This design was run with a modified .lib file in place of the original IHP SG13G2 PDK's. Gate delays, capacitances and power were changed (see the excerpt below), so these are not the results of the original IHP SG13G2. The PDK's .lef, .gds and wire RC files are unchanged.

==> config.mk <==
export PLATFORM = ihp-sg13g2
export DESIGN_NAME = runahead_replay_queue
export DESIGN_NICKNAME = d
export VERILOG_FILES = /design/src/rtl/runahead_replay_queue.sv
export SDC_FILE = /design/constraint.sdc
export NUM_CORES = 1
export LEC_CHECK = 0
export BUFFER_PORTS_ARGS = -buffer_cell sg13g2_buf_4
export CORE_ASPECT_RATIO = 0.9
export CORE_MARGIN = 22
export CORE_UTILIZATION = 55
export DETAILED_ROUTE_END_ITERATION = 8
export GPL_TIMING_DRIVEN = 0
export LIB_FILES = /design/modified/sg13g2_stdcell_typ_1p20V_25C.lib
export PLACE_DENSITY = 0.72
export SYNTH_ARGS = -nofsm -noshare
export SYNTH_HDL_FRONTEND = slang
export SYNTH_SLANG_ARGS = --single-unit
export TNS_END_PERCENT = 5
==> constraint.sdc <==
create_clock -name clk -period 3.73 [get_ports clk]
set_input_delay 0.1865 -clock clk [delete_from_list [all_inputs] [get_ports clk]]
set_output_delay 0.1865 -clock clk [all_outputs]
set_load 0.05 [all_outputs]
==> src/rtl/runahead_replay_queue.sv <==
// Purpose: FIFO of instructions captured during normal fetch, replayed in order into the runahead mux input.
// Latency: ReplayStart in cycle N presents the head entry in cycle N+1; 1 instruction/cycle while not stalled.
// Backpressure: IssueStall freezes the presented entry; CaptureReady drops when full or while replaying.
module runahead_replay_queue #(
  parameter int DEPTH   = 8,
  parameter int INSTR_W = 16,
  localparam int ADDR_W = $clog2(DEPTH)
) (
  input  logic               clk,
  input  logic               sync_rst,
  input  logic               Flush,
  input  logic               CaptureValid,
  input  logic [INSTR_W-1:0] CaptureInstruction,
  output logic               CaptureReady,
  input  logic               ReplayStart,
  input  logic               IssueStall,
  output logic               RunaheadInstructionValid,
  output logic [INSTR_W-1:0] RunaheadInstruction,
  output logic               Replaying,
  output logic [ADDR_W:0]    Count
);

  typedef enum logic {CAPTURE = 1'b0, REPLAY = 1'b1} state_t;

  localparam logic [ADDR_W:0] FULL = (ADDR_W + 1)'(DEPTH);
  localparam logic [ADDR_W:0] ONE  = (ADDR_W + 1)'(1);

  state_t             state;
  state_t             state_nxt;
  logic [INSTR_W-1:0] mem [DEPTH];
  logic [ADDR_W-1:0]  rd_ptr;
  logic [ADDR_W-1:0]  wr_ptr;
  logic [ADDR_W:0]    cnt;
  logic               cap_fire;
  logic               pop;

  // Handshake qualifiers; a capture offered alongside Flush is dropped.
  assign cap_fire = CaptureValid && CaptureReady && !Flush;
  assign pop      = RunaheadInstructionValid && !IssueStall;

  // State register.
  always_ff @(posedge clk) begin
    if (sync_rst) begin
      state <= CAPTURE;
    end else begin
      state <= state_nxt;
    end
  end

  // Next-state: start replay if anything is (or is becoming) queued; leave after the last pop.
  always_comb begin
    state_nxt = state;
    if (Flush) begin
      state_nxt = CAPTURE;
    end else begin
      case (state)
        CAPTURE: if (ReplayStart && (cnt != '0 || cap_fire)) state_nxt = REPLAY;
        REPLAY:  if (cnt == '0 || (pop && cnt == ONE))       state_nxt = CAPTURE;
        default: state_nxt = CAPTURE;
      endcase
    end
  end

  // Outputs decoded from registered state and occupancy only.
  always_comb begin
    CaptureReady             = (state == CAPTURE) && (cnt != FULL);
    RunaheadInstructionValid = (state == REPLAY) && (cnt != '0);
    Replaying                = (state == REPLAY);
    RunaheadInstruction      = mem[rd_ptr];
    Count                    = cnt;
  end

  // Pointers and occupancy; captures and pops never coincide since they belong to different states.
  always_ff @(posedge clk) begin
    if (sync_rst || Flush) begin
      rd_ptr <= '0;
      wr_ptr <= '0;
      cnt    <= '0;
    end else begin
      if (cap_fire) begin
        wr_ptr <= wr_ptr + 1'b1;
      end
      if (pop) begin
        rd_ptr <= rd_ptr + 1'b1;
      end
      if (cap_fire) begin
        cnt <= cnt + 1'b1;
      end else if (pop) begin
        cnt <= cnt - 1'b1;
      end
    end
  end

  // Entry storage; deliberately not reset.
  always_ff @(posedge clk) begin
    if (!sync_rst && cap_fire) begin
      mem[wr_ptr] <= CaptureInstruction;
    end
  end

endmodule
==> ihp-sg13g2_excerpts/config.mk <==
# From ihp-sg13g2/config.mk (excerpt)
# The design's config.mk overrides what is set with ?=.
export DONT_USE_CELLS += \
sg13g2_lgcp_1 \
sg13g2_sighold \
sg13g2_slgcp_1 \
sg13g2_dfrbp_2
export CORE_MARGIN ?= 17.5
export PLACE_DENSITY ?= 0.65
export MIN_ROUTING_LAYER    ?= Metal2
export MAX_ROUTING_LAYER    ?= Metal5
==> ihp-sg13g2_excerpts/tech.lef <==
# From ihp-sg13g2/lef/sg13g2_tech.lef (excerpt)
LAYER Metal1
  TYPE ROUTING ;
  DIRECTION HORIZONTAL ;
  PITCH 0.42 ;
  WIDTH 0.16 ;
END Metal1
LAYER Metal2
  TYPE ROUTING ;
  DIRECTION VERTICAL ;
  PITCH 0.48 ;
  WIDTH 0.20 ;
END Metal2
LAYER Metal3
  TYPE ROUTING ;
  DIRECTION HORIZONTAL ;
  PITCH 0.42 ;
  WIDTH 0.20 ;
END Metal3
LAYER Metal4
  TYPE ROUTING ;
  DIRECTION VERTICAL ;
  PITCH 0.48 ;
  WIDTH 0.20 ;
END Metal4
LAYER Metal5
  TYPE ROUTING ;
  DIRECTION HORIZONTAL ;
  PITCH 0.42 ;
  WIDTH 0.20 ;
END Metal5
# From ihp-sg13g2/lef/sg13g2_stdcell.lef (excerpt)
SITE CoreSite
  CLASS CORE ;
  SIZE 0.48 BY 3.78 ;
END CoreSite
==> ihp-sg13g2_excerpts/setRC.tcl <==
# From ihp-sg13g2/setRC.tcl (excerpt)
# Resistance in kohm and capacitance in pF, per um of wire. Final timing uses extracted values instead.
set_layer_rc -layer Metal2 -resistance 2.53519E-03 -capacitance 1.69121E-04
set_layer_rc -layer Metal3 -resistance 1.54329E-03 -capacitance 1.82832E-04
set_layer_rc -layer Metal4 -resistance 6.31424E-04 -capacitance 1.66454E-04
set_layer_rc -layer Metal5 -resistance 6.84051E-04 -capacitance 8.57431E-05
set_wire_rc -signal -resistance 2.07259E-03 -capacitance 1.73072E-04
set_wire_rc -clock -resistance 2.48603E-03 -capacitance 1.44812E-04
==> ihp-sg13g2_excerpts/modified/cells.lib <==
/* Modified .lib (not the original IHP SG13G2 values) */
/* An excerpt, not the whole library; the values are the modified ones that the flow read. Cells:
   for some kinds of gate, the type with the most instances after synthesis of the first run. Some
   cells of the worst setup path after layout of the first run are included. Some of that path's
   arcs have their delay table, with only the index points near the path's slews and loads. Where
   several tables fit an arc's edges, the slowest sets its delay; tables that set no delay on this
   path are left out. The other tables are samples, cut to their first index points. Everything else
   is left out. */
/* /design/modified/sg13g2_stdcell_typ_1p20V_25C.lib (modified) */
library (sg13g2_stdcell_typ_1p20V_25C) {
  delay_model : table_lookup;
  capacitive_load_unit (1,pf);
  leakage_power_unit : "1pW";
  time_unit : "1ns";
  voltage_unit : "1V";
  input_threshold_pct_fall : 50;
  input_threshold_pct_rise : 50;
  nom_voltage : 1.2;
  output_threshold_pct_fall : 50;
  output_threshold_pct_rise : 50;
  slew_lower_threshold_pct_fall : 20;
  slew_lower_threshold_pct_rise : 20;
  slew_upper_threshold_pct_fall : 80;
  slew_upper_threshold_pct_rise : 80;
  power_lut_template (POWER_7x7ds1) {
    variable_1 : input_transition_time;
    variable_2 : total_output_net_capacitance;
  }
  lu_table_template (TIMING_DELAY_7x7ds1) {
    variable_1 : input_net_transition;
    variable_2 : total_output_net_capacitance;
  }
  power_lut_template (passive_POWER_7x1ds1) {
    variable_1 : input_transition_time;
  }
  cell (sg13g2_a21oi_1) {
    area : 9.072;
    cell_leakage_power : 236.967;
    pin (Y) {
      direction : "output";
      function : "!((A1*A2)+B1)";
      timing () {
        related_pin : "A1";
        timing_sense : negative_unate;
        timing_type : combinational;
        cell_rise (TIMING_DELAY_7x7ds1) {
          index_1 ("0.0186, 0.0966, 0.174");
          index_2 ("0.001, 0.0234");
          values ( \
            "0.0539467, 0.205508", \
            "0.083545, 0.242836", \
            "0.0997471, 0.27422" \
          );
        }
      }
    }
    pin (A1) {
      direction : "input";
      capacitance : 0.00274267;
      rise_capacitance : 0.00271719;
      fall_capacitance : 0.00276815;
    }
    pin (A2) {
      direction : "input";
      capacitance : 0.00277504;
      rise_capacitance : 0.0028172;
      fall_capacitance : 0.00273288;
    }
    pin (B1) {
      direction : "input";
      capacitance : 0.00261924;
      rise_capacitance : 0.00268341;
      fall_capacitance : 0.00255509;
    }
  }
  cell (sg13g2_and2_1) {
    area : 9.072;
    cell_leakage_power : 337.145;
    pin (X) {
      direction : "output";
      function : "(A*B)";
      timing () {
        related_pin : "A";
        timing_sense : positive_unate;
        timing_type : combinational;
        cell_rise (TIMING_DELAY_7x7ds1) {
          index_1 ("0.0186, 0.0966, 0.174");
          index_2 ("0.001, 0.0234");
          values ( \
            "0.0623196, 0.126977", \
            "0.092578, 0.15815", \
            "0.112434, 0.178783" \
          );
        }
      }
    }
    pin (A) {
      direction : "input";
      capacitance : 0.0022883;
      rise_capacitance : 0.00228993;
      fall_capacitance : 0.00228667;
    }
    pin (B) {
      direction : "input";
      capacitance : 0.00228251;
      rise_capacitance : 0.00233055;
      fall_capacitance : 0.00223447;
    }
  }
  cell (sg13g2_buf_1) {
    area : 7.2576;
    cell_leakage_power : 265.864;
    pin (X) {
      direction : "output";
      function : "A";
      timing () {
        related_pin : "A";
        timing_sense : positive_unate;
        timing_type : combinational;
        cell_rise (TIMING_DELAY_7x7ds1) {
          index_1 ("0.0186, 0.0966, 0.174");
          index_2 ("0.039, 0.0648, 0.108, 0.18");
          values ( \
            "0.182725, 0.265442, 0.403614, 0.633901", \
            "0.221806, 0.304393, 0.442778, 0.672952", \
            "0.246494, 0.329221, 0.46742, 0.697943" \
          );
        }
      }
      internal_power () {
        related_pin : "A";
        rise_power (POWER_7x7ds1) {
          index_1 ("0.0186, 0.0966");
          index_2 ("0.001, 0.0234");
          values ( \
            "0.00422867, 0.00453207", \
            "0.00402786, 0.00427654" \
          );
        }
      }
    }
    pin (A) {
      direction : "input";
      capacitance : 0.00219549;
      rise_capacitance : 0.00222395;
      fall_capacitance : 0.00216703;
    }
  }
  cell (sg13g2_buf_2) {
    area : 9.072;
    pin (X) {
      direction : "output";
      function : "A";
      timing () {
        related_pin : "A";
        timing_sense : positive_unate;
        timing_type : combinational;
        cell_rise (TIMING_DELAY_7x7ds1) {
          index_1 ("0.174, 0.3294");
          index_2 ("0.001, 0.0468");
          values ( \
            "0.135393, 0.218993", \
            "0.175711, 0.264175" \
          );
        }
      }
    }
    pin (A) {
      direction : "input";
      capacitance : 0.00254068;
      rise_capacitance : 0.00258311;
      fall_capacitance : 0.00249825;
    }
  }
  cell (sg13g2_buf_4) {
    area : 14.5152;
    pin (X) {
      direction : "output";
      function : "A";
      timing () {
        related_pin : "A";
        timing_sense : positive_unate;
        timing_type : combinational;
        cell_fall (TIMING_DELAY_7x7ds1) {
          index_1 ("0.0186, 0.0966, 0.174");
          index_2 ("0.001, 0.0936");
          values ( \
            "0.0718113, 0.145643", \
            "0.114822, 0.189813", \
            "0.143204, 0.220594" \
          );
        }
      }
    }
    pin (A) {
      direction : "input";
      capacitance : 0.00359109;
      rise_capacitance : 0.00374342;
      fall_capacitance : 0.00343876;
    }
  }
  cell (sg13g2_dfrbpq_1) {
    area : 48.9888;
    cell_leakage_power : 1409.02;
    pin (Q) {
      direction : "output";
      function : "IQ";
      timing () {
        related_pin : "CLK";
        timing_sense : non_unate;
        timing_type : rising_edge;
        cell_rise (TIMING_DELAY_7x7ds1) {
          index_1 ("0.0186, 0.0966");
          index_2 ("0.001, 0.0234, 0.039");
          values ( \
            "0.161001, 0.228203, 0.272818", \
            "0.199699, 0.267493, 0.312228" \
          );
        }
      }
    }
    pin (CLK) {
      direction : "input";
      capacitance : 0.00240962;
      rise_capacitance : 0.00258333;
      fall_capacitance : 0.00220696;
      internal_power () {
        rise_power (passive_POWER_7x1ds1) {
          index_1 ("0.0186, 0.0966, 0.174");
          values ( \
            "0.010384, 0.0100209, 0.0100457" \
          );
        }
      }
    }
    pin (D) {
      direction : "input";
      capacitance : 0.00123507;
      rise_capacitance : 0.00122629;
      fall_capacitance : 0.00124386;
    }
    pin (RESET_B) {
      direction : "input";
      capacitance : 0.00442539;
      rise_capacitance : 0.00443403;
      fall_capacitance : 0.00441819;
    }
    ff (IQ,IQN) {
      clear : "RESET_B'";
      clocked_on : "CLK";
      next_state : "D";
    }
  }
  cell (sg13g2_inv_1) {
    area : 5.4432;
    cell_leakage_power : 87.5744;
    pin (Y) {
      direction : "output";
      function : "!(A)";
      timing () {
        related_pin : "A";
        timing_sense : negative_unate;
        timing_type : combinational;
        cell_rise (TIMING_DELAY_7x7ds1) {
          index_1 ("0.0186, 0.0966, 0.174");
          index_2 ("0.001, 0.0234");
          values ( \
            "0.0226212, 0.0933866", \
            "0.0438167, 0.140117", \
            "0.0544052, 0.177133" \
          );
        }
      }
    }
    pin (A) {
      direction : "input";
      capacitance : 0.00309685;
      rise_capacitance : 0.00315274;
      fall_capacitance : 0.00304097;
    }
  }
  cell (sg13g2_mux2_1) {
    area : 18.144;
    cell_leakage_power : 573.97;
    pin (X) {
      direction : "output";
      function : "(!S*A0)+(S*A1)";
      timing () {
        related_pin : "A0";
        timing_sense : positive_unate;
        timing_type : combinational;
        cell_fall (TIMING_DELAY_7x7ds1) {
          index_1 ("0.0186, 0.0966");
          index_2 ("0.001, 0.0234");
          values ( \
            "0.117594, 0.207655", \
            "0.155827, 0.247208" \
          );
        }
      }
      internal_power () {
        related_pin : "S";
        rise_power (POWER_7x7ds1) {
          index_1 ("0.0186, 0.0966, 0.174");
          index_2 ("0.001, 0.0234");
          values ( \
            "0.00889523, 0.00926822", \
            "0.00880572, 0.0091598", \
            "0.00877515, 0.00905984" \
          );
        }
      }
    }
    pin (A0) {
      direction : "input";
      capacitance : 0.00216883;
      rise_capacitance : 0.00220195;
      fall_capacitance : 0.0021357;
    }
    pin (A1) {
      direction : "input";
      capacitance : 0.00225;
      rise_capacitance : 0.00228298;
      fall_capacitance : 0.00221701;
    }
    pin (S) {
      direction : "input";
      capacitance : 0.00393924;
      rise_capacitance : 0.00397534;
      fall_capacitance : 0.00390314;
    }
  }
  cell (sg13g2_mux4_1) {
    area : 38.1024;
    pin (X) {
      direction : "output";
      function : "(A0*(!S0*!S1))+(A1*(S0*!S1))+(A2*(!S0*S1))+(A3*(S0*S1))";
      timing () {
        related_pin : "S0";
        timing_sense : negative_unate;
        timing_type : combinational;
        when : "(A2 * !A3 * S1)";
        cell_fall (TIMING_DELAY_7x7ds1) {
          index_1 ("0.174, 0.3294, 0.6408");
          index_2 ("0.001, 0.0234");
          values ( \
            "0.314219, 0.411884", \
            "0.359186, 0.45662", \
            "0.426366, 0.524125" \
          );
        }
      }
    }
    pin (A0) {
      direction : "input";
      capacitance : 0.00217027;
      rise_capacitance : 0.00220419;
      fall_capacitance : 0.00213636;
    }
    pin (A1) {
      direction : "input";
      capacitance : 0.0021526;
      rise_capacitance : 0.00218443;
      fall_capacitance : 0.00212077;
    }
    pin (A2) {
      direction : "input";
      capacitance : 0.00216922;
      rise_capacitance : 0.00220178;
      fall_capacitance : 0.00213665;
    }
    pin (A3) {
      direction : "input";
      capacitance : 0.00221739;
      rise_capacitance : 0.00224904;
      fall_capacitance : 0.00218573;
    }
    pin (S0) {
      direction : "input";
      capacitance : 0.00643405;
      rise_capacitance : 0.00766791;
      fall_capacitance : 0.00520018;
    }
    pin (S1) {
      direction : "input";
      capacitance : 0.00391408;
      rise_capacitance : 0.00395717;
      fall_capacitance : 0.00387098;
    }
  }
  cell (sg13g2_nand4_1) {
    area : 10.8864;
    cell_leakage_power : 148.346;
    pin (Y) {
      direction : "output";
      function : "!(A*B*C*D)";
      timing () {
        related_pin : "A";
        timing_sense : negative_unate;
        timing_type : combinational;
        cell_rise (TIMING_DELAY_7x7ds1) {
          index_1 ("0.0186, 0.0966");
          index_2 ("0.001, 0.0234");
          values ( \
            "0.0272544, 0.0907524", \
            "0.0525253, 0.133998" \
          );
        }
      }
    }
    pin (A) {
      direction : "input";
      capacitance : 0.0022394;
      rise_capacitance : 0.00226393;
      fall_capacitance : 0.00221487;
    }
    pin (B) {
      direction : "input";
      capacitance : 0.00234807;
      rise_capacitance : 0.00242344;
      fall_capacitance : 0.00227268;
    }
    pin (C) {
      direction : "input";
      capacitance : 0.00236267;
      rise_capacitance : 0.00244797;
      fall_capacitance : 0.00227738;
    }
    pin (D) {
      direction : "input";
      capacitance : 0.00233949;
      rise_capacitance : 0.00243459;
      fall_capacitance : 0.00224439;
    }
  }
  cell (sg13g2_nor2_1) {
    area : 7.2576;
    cell_leakage_power : 218.089;
    pin (Y) {
      direction : "output";
      function : "!(A+B)";
      timing () {
        related_pin : "A";
        timing_sense : negative_unate;
        timing_type : combinational;
        cell_rise (TIMING_DELAY_7x7ds1) {
          index_1 ("0.0186, 0.0966");
          index_2 ("0.001, 0.0234");
          values ( \
            "0.049079, 0.202313", \
            "0.0767644, 0.238727" \
          );
        }
      }
    }
    pin (A) {
      direction : "input";
      capacitance : 0.00337515;
      rise_capacitance : 0.00334352;
      fall_capacitance : 0.00340679;
    }
    pin (B) {
      direction : "input";
      capacitance : 0.00324016;
      rise_capacitance : 0.00332197;
      fall_capacitance : 0.00315833;
    }
  }
  cell (sg13g2_o21ai_1) {
    area : 9.072;
    cell_leakage_power : 210.222;
    pin (Y) {
      direction : "output";
      function : "!((A1+A2)*B1)";
      timing () {
        related_pin : "A1";
        timing_sense : negative_unate;
        timing_type : combinational;
        cell_rise (TIMING_DELAY_7x7ds1) {
          index_1 ("0.0186, 0.0966");
          index_2 ("0.001, 0.0234");
          values ( \
            "0.0648363, 0.216918", \
            "0.0924879, 0.248351" \
          );
        }
      }
    }
    pin (A1) {
      direction : "input";
      capacitance : 0.00323669;
      rise_capacitance : 0.00332561;
      fall_capacitance : 0.00314776;
    }
    pin (A2) {
      direction : "input";
      capacitance : 0.00320698;
      rise_capacitance : 0.00338644;
      fall_capacitance : 0.00302751;
    }
    pin (B1) {
      direction : "input";
      capacitance : 0.00308124;
      rise_capacitance : 0.00316764;
      fall_capacitance : 0.00299485;
    }
  }
  cell (sg13g2_or2_2) {
    area : 10.8864;
    cell_leakage_power : 284.121;
    pin (X) {
      direction : "output";
      function : "(A+B)";
      timing () {
        related_pin : "A";
        timing_sense : positive_unate;
        timing_type : combinational;
        cell_rise (TIMING_DELAY_7x7ds1) {
          index_1 ("0.0186, 0.0966, 0.174");
          index_2 ("0.001, 0.0468, 0.078");
          values ( \
            "0.10719, 0.222481, 0.292764", \
            "0.174076, 0.290605, 0.360861", \
            "0.219768, 0.339747, 0.409887" \
          );
        }
      }
    }
    pin (A) {
      direction : "input";
      capacitance : 0.0022596;
      rise_capacitance : 0.00224882;
      fall_capacitance : 0.00227039;
    }
    pin (B) {
      direction : "input";
      capacitance : 0.00210094;
      rise_capacitance : 0.00214915;
      fall_capacitance : 0.00205272;
    }
  }
  cell (sg13g2_tiehi) {
    area : 7.2576;
    cell_leakage_power : 87.6798;
    pin (L_HI) {
      direction : "output";
      function : "1";
    }
  }
  cell (sg13g2_xnor2_1) {
    area : 14.5152;
    cell_leakage_power : 303.837;
    pin (Y) {
      direction : "output";
      function : "!(A^B)";
      timing () {
        related_pin : "A";
        timing_sense : non_unate;
        timing_type : combinational;
        cell_rise (TIMING_DELAY_7x7ds1) {
          index_1 ("0.0186, 0.0966");
          index_2 ("0.001, 0.0234, 0.039");
          values ( \
            "0.056028, 0.192007, 0.284637", \
            "0.0843959, 0.22514, 0.318145" \
          );
        }
      }
    }
    pin (A) {
      direction : "input";
      capacitance : 0.00590288;
      rise_capacitance : 0.00593773;
      fall_capacitance : 0.00586803;
    }
    pin (B) {
      direction : "input";
      capacitance : 0.00534273;
      rise_capacitance : 0.00536509;
      fall_capacitance : 0.00532036;
    }
  }
}
# results with the modified .lib
======== The excerpt's cells in the synthesized netlist of the first run ========
cells by type
  cell type                      number  area (um2)
  dfrbpq_1                       142     6956.4
  mux2_1                         140     2540.2
  mux4_1                         32      1219.3
  buf_1                          26      188.7
  nor2_1                         14      101.6
  nand4_1                        9       98.0
  xnor2_1                        6       87.1
  buf_2                          6       54.4
  inv_1                          5       27.2
  buf_4                          4       58.1
  a21oi_1                        4       36.3
  o21ai_1                        4       36.3
  and2_1                         3       27.2
  or2_2                          1       10.9
  tiehi                          1       7.3
  types not in the excerpt (16)  49      840.1
  total                          446     12288.9

======== Cell delays on the worst setup path of the routed design of the first run ========
Extracted parasitics: loads include the wires, and delays are computed at the effective capacitance, not at the whole load.
start of the path
  kind .................................... reg-to-output
  clock arrival at the launching flip-flop .. 0.4220 ns
arc by arc
  cell type  pins      transitions   input wire delay (ns)  slew at the input (ns)  load capacitance (pF)  arc delay (ns)
  dfrbpq_1   CLK -> Q  rise -> rise  0.0000                 0.0282                  0.0027                 0.1710
  buf_1      A -> X    rise -> rise  0.0000                 0.0240                  0.0399                 0.1878
  buf_2      A -> X    rise -> rise  0.0009                 0.1928                  0.0387                 0.2088
  buf_1      A -> X    rise -> rise  0.0009                 0.1045                  0.0999                 0.4184
  mux4_1     S0 -> X   rise -> fall  0.0006                 0.4699                  0.0106                 0.4311
  mux2_1     A0 -> X   fall -> fall  0.0002                 0.0831                  0.0048                 0.1646
  buf_4      A -> X    fall -> fall  0.0000                 0.0489                  0.0528                 0.1295
at the end point
  arrival time ............................ 2.1365 ns
  required time ........................... 3.5435 ns
  path slack .............................. 1.4070 ns

# results with the modified .lib
==> results of run 1 <==
==> through the flow <==
| step | hold slack (ns) | power, µW | utilization [%] |
|---|---|---|---|
| after floorplan | 0.307 | 2250 | - |
| after global placement | 0.325 | 2310 | 62.3 |
| after detailed placement | 0.336 | 2320 | 63.0 |
| after CTS | 0.0411 | 3830 | 70.5 |
| after global routing | 0.0499 | 3930 | 70.5 |
| final | 0.0527 | 3820 | 70.5 |
==> kinds of logic after synthesis <==
group / after synthesis
muxes: 178
DFF: 142
other: 1
AOI/OAI and AO/OA: 12
buffers and inverters: 55
and+or+nand+nor: 52
xor gates and xnor gates: 6
==> placed cells by master, fill, tap and decap left out, types with 2 or more instances in the layout <==
cell,Yosys,routed
buf_1,26,46
nor2_1,14,14
nand3_1,4,4
nor2b_1,2,2
and2_1,3,3
mux2_1,140,140
dlygate4sd3_1,0,2
tiehi,1,142
xnor2_1,6,6
buf_16,4,20
inv_1,5,5
o21ai_1,4,4
mux2_2,6,6
buf_4,4,32
nand2b_1,4,4
nand2_1,4,4
mux4_1,32,32
buf_2,6,20
nand4_1,9,9
a21oi_1,4,4
buf_8,10,43
nor3_1,5,5
dfrbpq_1,142,142
a221oi_1,3,3
==> cell type report <==
class / instances / share of cell area (%)
Tie cell: 142 / 6.64
Inverter: 5 / 0.175
Clock buffer: 63 / 10.5
Sequential cell: 142 / 44.8
Timing Repair Buffer: 50 / 3.76
Buffer: 50 / 4.63
Multi-Input combinational cell: 248 / 29.5
==> power breakdown <==
group	internal [µW]	switching [µW]
sequential	2020	20.8
clock	994	519
combinational	120	139
==> worst reg2reg max path: stages, from the launching register on <==
cell      delay, ns
dfrbpq_1       0.20
buf_8          0.10
buf_1          0.18
nor3_1         0.24
nand2_2        0.14
buf_4          0.13
buf_1          0.15
nand4_1        0.10
buf_8          0.13
buf_16         0.09
buf_1          0.30
mux2_1         0.29
==> how the worst min path moves through the flow <==
stage	startpoint	to	slack, ns
final	Flush	Count[3]	0.05
after global routing	CaptureInstruction[1]	mem[5][1]	0.05
after CTS	Flush	Count[3]	0.04
after detailed placement	mem[0][15]	mem[0][15]	0.34
after global placement	rd_ptr[2]	rd_ptr[2]	0.33
after floorplan	ReplayStart	Replaying	0.31
==> per-layer routing <==
metal	global-route usage [%]	vias to the layer above	part of all wire [%]
Metal1	-	2127	-
Metal2	19.5	1795	55
Metal5	0	-	0
Metal4	0.0601	0	2.1
Metal3	12.2	52	43
==> registers in the layout, indices dropped and copies added, names as in the netlist, named ones only <==
name       flops
wr_ptr         3
mem          128
rd_ptr         3
Replaying      1
Count          4
==> what timing repair did <==
action,in CTS,in global routing
endpoints found under the hold margin,1,0
setup buffers,0,0
hold buffers,2,0
==> impl_metrics.ini, run 1 <==
[routing]
drc_errors = 0
drt_wl_total_um = 20600
postRouteAntennaNets = 0
wl_metal2_um = 11200
drtIter0Drc = 140
via_count = 3974
firstDrtPassIters = 4
viasPerCell = 5.68
metal3_length_um = 8940
dr_wl_metal4_um = 438
wire_per_inst_um = 29.5

[worst_setup_path]
r2r_setup_slack_ns = 1.57
r2r-end = mem[4][13]
crit_end = RunaheadInstruction[7]
path_max_fanout = 8
r2r_start = Count[1]
critPathSlowestCell = mux4_1
crit_top_cell = buf_1
path_cells = buf_1, buf_2, buf_1, mux4_1, mux2_1, buf_4
crit_path_max_incr_delay_ns = 0.43
cp.depth = 6
crit_family = buffers and inverters
cp-start-kind = flop
crit_buf_inv = 4
crit_required_ns = 3.54
worstPathArrival_ns = 2.14
end_kind = primary output
crit_type = reg2out
reg2regPathDepth = 11

[floorplanning]
io_pins = 45
die_h_um = 186
die-width_um = 202
nWellTaps = 0
core_area_um2 = 22000
initial_utilization_pct = 55.8
rows = 37
die_area_um2 = 37500

[clock_network]
cts_root_buf = buf_8
cts.sinks = 142
numCtsBuffers = 49
cts_buffer_depth = 3
htree_levels = 5
post_cts_resized = 0
clkLatencyLatePin_ns = 0.44
cts_tree = built
clkTransAtPathRegs_ns = 0.03

[place]
dp.cells = 635
pre_cts_ws_ns = 1.61
dp_hpwl_um = 15000
numPortBuffers = 28
place_area_um2 = 13900
routabilityCongestion = 0.497

[sta]
period_minus_slack_ns = 2.32
setup_slack_ns = 1.41
drv_fanout = 1
min_period_over_period_pct = 62.3
rsz0062_at_grt = no
slew_headroom_pct = 81.3
finalSetupViolCount = 0
setup_tns_ns = 0
max_slew.worst_pin.slew_ns = 0.470
slew_violations = 0
finalHoldViolCount = 0
max_freq_mhz = 430
skew_ns = 0.0138

[layout]
fin_nets = 710
multiInputGateArea_um2 = 4580
stdcell_count = 700
fillerInstances = 889
fin_area_um2 = 15500
regArea_um2 = 6960
antennaDiodeCount = 0
layout-drive-gt1-share_pct = 18.0
area_growth_pct = 26.4

[global_route]
grt_usage_pct = 7.74
grt_pass1_vias = 4381
grt_max_degree = 17
grt_overflow = 0
antenna_found_initial = 0
grt_pass1_wl_um = 32000

[logic_synthesis]
synth.avg_cell_area_um2 = 27.6
postSynthCellCount = 446
synth_comb_area_leader = multiplexers
synth_cell_types = 31
synth_area_um2 = 12300
yosysWarningCount = 1
synthTopCellsByCount = 142 x dfrbpq_1, 140 x mux2_1, 32 x mux4_1
synth_top_area_share_pct = 56.6
synthFlopType = dfrbpq_1
synth_most_common_cell = dfrbpq_1
synth.area.mux_share_pct = 31.6
yosys.area_share.simple_pct = 3.94
synth-xor-area-share_pct = 0.709
synth_compound_area_share_pct = 1.05
ys_seq_elements = 142
synth.area.top_cells = dfrbpq_1 57%, mux2_1 21%, mux4_1 9.9%
seq_area_frac_synth_pct = 56.6
yosysTopAreaCell = dfrbpq_1

[hold_path]
hold_path.class = in2reg
hold_depth = 4

[pwr]
ir_drop_mv = 1.87
power_density_nw_per_um2 = 246
p_leak_uw = 1.01

[flow_run]
max_cap_violations = 0

[status]
violations = fanout limit
status = finished, violations left
Power figures use the tool's default switching activity.
==> inputs of run 2 (changes only) <==
==> constraint.sdc (replaced) <==
create_clock -name clk -period 2.4 [get_ports clk]
set_input_delay 0.12 -clock clk [delete_from_list [all_inputs] [get_ports clk]]
set_output_delay 0.12 -clock clk [all_outputs]
set_load 0.05 [all_outputs]
# results with the modified .lib
==> impl_metrics.ini, run 2 (same netlist as run 1, synthesis figures left out) <==
[status]
status = finished, violations left
violations = fanout limit

[routing]
drc_errors = 0
wire_per_inst_um = 29.3
via_count = 4033
drtIter0Drc = 150
drt_wl_total_um = 20800
postRouteAntennaNets = 0
viasPerCell = 5.69
firstDrtPassIters = 4

[flow_run]
max_cap_violations = 0

[layout]
post-route-util_pct = 71.2
stdcell_count = 709
antennaDiodeCount = 0
regMostFlops = mem
fin_nets = 719
final_cell_mix = 142 x dfrbpq_1, 142 x tiehi, 140 x mux2_1
layout-drive-gt1-share_pct = 17.8
fin_area_um2 = 15700
largest_reg_flops = 128
area_growth_pct = 27.6
fillerInstances = 872

[global_route]
grt_overflow = 0
grt_pass1_vias = 4394
grt_max_degree = 17
antenna_found_initial = 0
grt_pass1_wl_um = 32200
grt_usage_pct = 7.79

[floorplanning]
die_area_um2 = 37500
die-width_um = 202
nWellTaps = 0
io_pins = 45
die_h_um = 186
initial_utilization_pct = 55.8
rows = 37
core_area_um2 = 22000

[hold_path]
hold_path.class = in2reg

[clock_network]
cts.sinks = 142
clkLatencyLatePin_ns = 0.44
htree_levels = 5
cts_buffer_depth = 3
cts_root_buf = buf_8
clkTransAtPathRegs_ns = 0.03
numCtsBuffers = 49
cts_tree = built
postCtsSetupBuffers = 0

[worst_setup_path]
crit_required_ns = 2.28
crit_type = reg2out
path_max_fanout = 8
cp-start-kind = flop
end_kind = primary output
worstPathArrival_ns = 2.14

[place]
place_area_um2 = 13900
numPortBuffers = 28
dp_hpwl_um = 15000
routabilityCongestion = 0.497
dp.cells = 635

[sta]
finalHoldViolCount = 0
finalSetupViolCount = 0
setup_tns_ns = 0
skew_ns = 0.0129
max_slew.worst_pin.slew_ns = 0.475
drv_fanout = 1
period_minus_slack_ns = 2.26
slew_violations = 0
min_period_over_period_pct = 94.2
max_freq_mhz = 442
rsz0062_at_grt = no
slew_headroom_pct = 81.1

[pwr]
p_leak_uw = 1.01
ir_drop_mv = 2.93
total_power_uw = 5940
power_density_nw_per_um2 = 379
[run 2: path summary, 6_finish.rpt]
check	from	slack, ns	endpoint	cells past startpoint
worst max-delay path	flop	0.14	RunaheadInstruction[7]	6
worst min-delay path	CaptureInstruction[2]	0.03	mem[0][2]	2
worst max register to register	Count[1]	0.23	mem[4][13]	11
worst min register to register	rd_ptr[2]	0.34	flop	2
[run 2: routing by layer]
layer   track usage (%)  up-vias  wire length [µm]
Metal1                -     2146                 -
Metal2             19.7     1825             11500
Metal3             12.2       62              8960
Metal4           0.0601        0               351
Metal5                0        -                 0
[run 2: power by group]
group	switching [µW]	internal (µW)	total [µW]
clock	807	1540	2350
sequential	32.1	3140	3180
combinational	218	193	411
total	1060	4880	5940
[run 2: area by class of cell]
cell class | count | area [µm²] | area share, %
clock buffer | 63 | 1630 | 10.4
inverter | 5 | 27.2 | 0.174
sequential | 142 | 6960 | 44.4
tie | 142 | 1030 | 6.57
buffer | 50 | 719 | 4.58
multi-input combinational | 248 | 4580 | 29.2
timing repair buffer | 59 | 731 | 4.66
[run 2: metrics by stage]
step | worst slack, ns | hold slack (ns)
6_report | 0.139 | 0.0277
5_1_grt | 0.00837 | 0.00361
4_1_cts | 0.123 | 0.00700
3_5_place_dp | 0.282 | 0.325
3_3_place_gp | 0.916 | 0.323
2_1_floorplan | 1.01 | 0.240
[run 2: critical path: stages, from the launching register on]
cell and delay [ns]:
dfrbpq_1 0.17, buf_1 0.19, buf_2 0.21, buf_1 0.42, mux4_1 0.43, mux2_1 0.16
buf_4 0.13
[run 2: what timing repair did]
| action | 4_1_cts | 5_1_grt |
|---|---|---|
| endpoints found under the hold margin | 3 | 25 |
| gates resized for setup | 0 | 0 |
| hold buffers | 5 | 6 |
| setup endpoints to repair | 0 | 0 |
==> inputs of run 3 (changes only) <==
--- a/config.mk
+++ b/config.mk
@@ -5,6 +5,7 @@
 export SDC_FILE = /design/constraint.sdc
 export NUM_CORES = 1
 export LEC_CHECK = 0
+export ABC_AREA = 1
 export BUFFER_PORTS_ARGS = -buffer_cell sg13g2_buf_4
 export CORE_ASPECT_RATIO = 0.9
 export CORE_MARGIN = 22
# results with the modified .lib
==> impl_metrics.ini, run 3 <==
[status]
status = finished, violations left
violations = fanout limit

[worst_setup_path]
cp-start-kind = flop
end_kind = primary output
critPathSlowestCell = buf_1
crit_family = buffers and inverters
r2r_setup_slack_ns = 0.51
crit_path_max_incr_delay_ns = 0.20
crit_required_ns = 2.28
crit_buf_inv = 7
crit_top_cell = buf_2
path_cells = buf_1, inv_1, buf_2, buf_2, buf_2, buf_2, nand3_1, o21ai_1, mux2_1, buf_4
worstPathArrival_ns = 2.08
crit_type = reg2out
path_max_fanout = 8

[sta]
setup_slack_ns = 0.204
drv_fanout = 1
rsz0062_at_grt = no
slew_headroom_pct = 80.7
max_freq_mhz = 455
slew_violations = 0
period_minus_slack_ns = 2.20
min_period_over_period_pct = 91.5
setup_tns_ns = 0
max_slew.worst_pin.slew_ns = 0.483
finalHoldViolCount = 0
finalSetupViolCount = 0
skew_ns = 0.00572
whs_ns = 0.0290

[logic_synthesis]
synth_area_um2 = 13000
synthFlopType = dfrbpq_1
seq_area_frac_synth_pct = 53.7
synth_cell_types = 28
synth_most_common_cell = o21ai_1
synthTopCellsByCount = 182 x o21ai_1, 171 x nand2_1, 142 x dfrbpq_1
postSynthCellCount = 818
synth.area.top_cells = dfrbpq_1 54%, o21ai_1 13%, nand2_1 9.6%
yosysTopAreaCell = dfrbpq_1
ys_seq_elements = 142
synth_top_area_share_pct = 53.7
yosysWarningCount = 1
synth.avg_cell_area_um2 = 15.8

[layout]
fillerInstances = 1112
layout-drive-gt1-share_pct = 14.3
final_common_cell = o21ai_1
regArea_um2 = 6960
stdcell_count = 1137
largest_reg_flops = 128
area_growth_pct = 30.8
multiInputGateArea_um2 = 4940
fin_nets = 1147
regMostFlops = mem
final_cell_mix = 182 x o21ai_1, 171 x nand2_1, 142 x dfrbpq_1, 142 x tiehi, 80 x buf_1
antennaDiodeCount = 0

[floorplanning]
core_area_um2 = 23200
die-width_um = 206
io_pins = 45
initial_utilization_pct = 56.0
rows = 38
nWellTaps = 0
die_area_um2 = 39000
die_h_um = 190

[place]
pre_cts_ws_ns = 0.482
dp_hpwl_um = 23700
routabilityCongestion = 0.491
dp.cells = 1055
numPortBuffers = 44

[global_route]
grt_pass1_vias = 6402
grt_pass1_wl_um = 45700
antenna_found_initial = 0
grt_max_degree = 17
grt_overflow = 0
grt_usage_pct = 10.5

[routing]
drt_wl_total_um = 30100
viasPerCell = 5.52
drc_errors = 0
via_count = 6276
postRouteAntennaNets = 0
drtIter0Drc = 428
firstDrtPassIters = 5
wire_per_inst_um = 26.5

[pwr]
p_leak_uw = 0.937
ir_drop_mv = 18.5
power_density_nw_per_um2 = 355

[clock_network]
clkTransAtPathRegs_ns = 0.03
htree_levels = 5
cts.sinks = 142
clkLatencyLatePin_ns = 0.43
cts_root_buf = buf_8
cts_tree = built
cts_buffer_depth = 3
numCtsBuffers = 49

[hold_path]
hold_path.class = in2reg

[flow_run]
max_cap_violations = 0
==> run 3: cell families (layout without fill, tap and decap cells) <==
kind of cell	after synthesis	count (layout)	synth area share (%)
AND/OR/NAND/NOR	339	339	21.7
AO/OA/AOI/OAI	199	199	13.9
flip-flops	142	142	53.7
buffers and inverters	119	297	8.17
multiplexers	16	16	2.24
XOR/XNOR	2	2	0.224
other	1	142	0.0560
==> run 3: layout make-up <==
cell class / instances / share of cell area (%)
Sequential cell: 142 / 41.0
Clock buffer: 63 / 9.62
Multi-Input combinational cell: 556 / 29.1
Buffer: 65 / 4.51
Timing Repair Buffer: 115 / 7.87
Inverter: 54 / 1.74
Tie cell: 142 / 6.08
==> run 3: worst paths after layout <==
path | depth (start not counted) | start | endpoint
worst max register to register | 8 | Count[0] | mem[3][0]
worst max-delay path | 10 | flop | RunaheadInstruction[14]
worst min register to register | 2 | mem[4][1] | mem[4][1]
worst min-delay path | 5 | IssueStall | Replaying
==> run 3: per-stage QoR <==
step           power (µW)  cell area, µm²  utilization [%]
3_3_place_gp         3640           14600             63.1
6_report             6020           17000             73.2
3_5_place_dp         3650           15000             64.8
5_1_grt              6200           17000             73.2
4_1_cts              6030           16900             73.1
2_1_floorplan        3490           14000                -
==> run 3: timing repair <==
| item | 4_1_cts | 5_1_grt |
|---|---|---|
| endpoints found under the setup margin | 0 | 13 |
| setup buffers | 0 | 0 |
| hold buffers | 19 | 0 |
| resized for setup | 0 | 4 |
| endpoints found under the hold margin | 57 | 0 |
==> run 3: tightest hold or removal path, delay by kind of cell <==
family	cells	cell delay [ns]
AOI/OAI and AO/OA	1	0.08
buffers and inverters	2	0.11
and+or+nand+nor	2	0.08
==> run 3: where the power goes <==
part,internal [µW],switching (µW),total [µW]
registers,3150,45.4,3200
logic,163,292,455
clock network,1540,824,2370
total,4860,1160,6020
==> run 3: metal layers <==
layer	GRT usage [%]	wire, µm	vias to the layer above
Metal2	25.5	15200	2750
Metal1	-	-	3321
Metal4	0.204	1320	4
Metal5	0	52	-
Metal3	17.3	13500	201
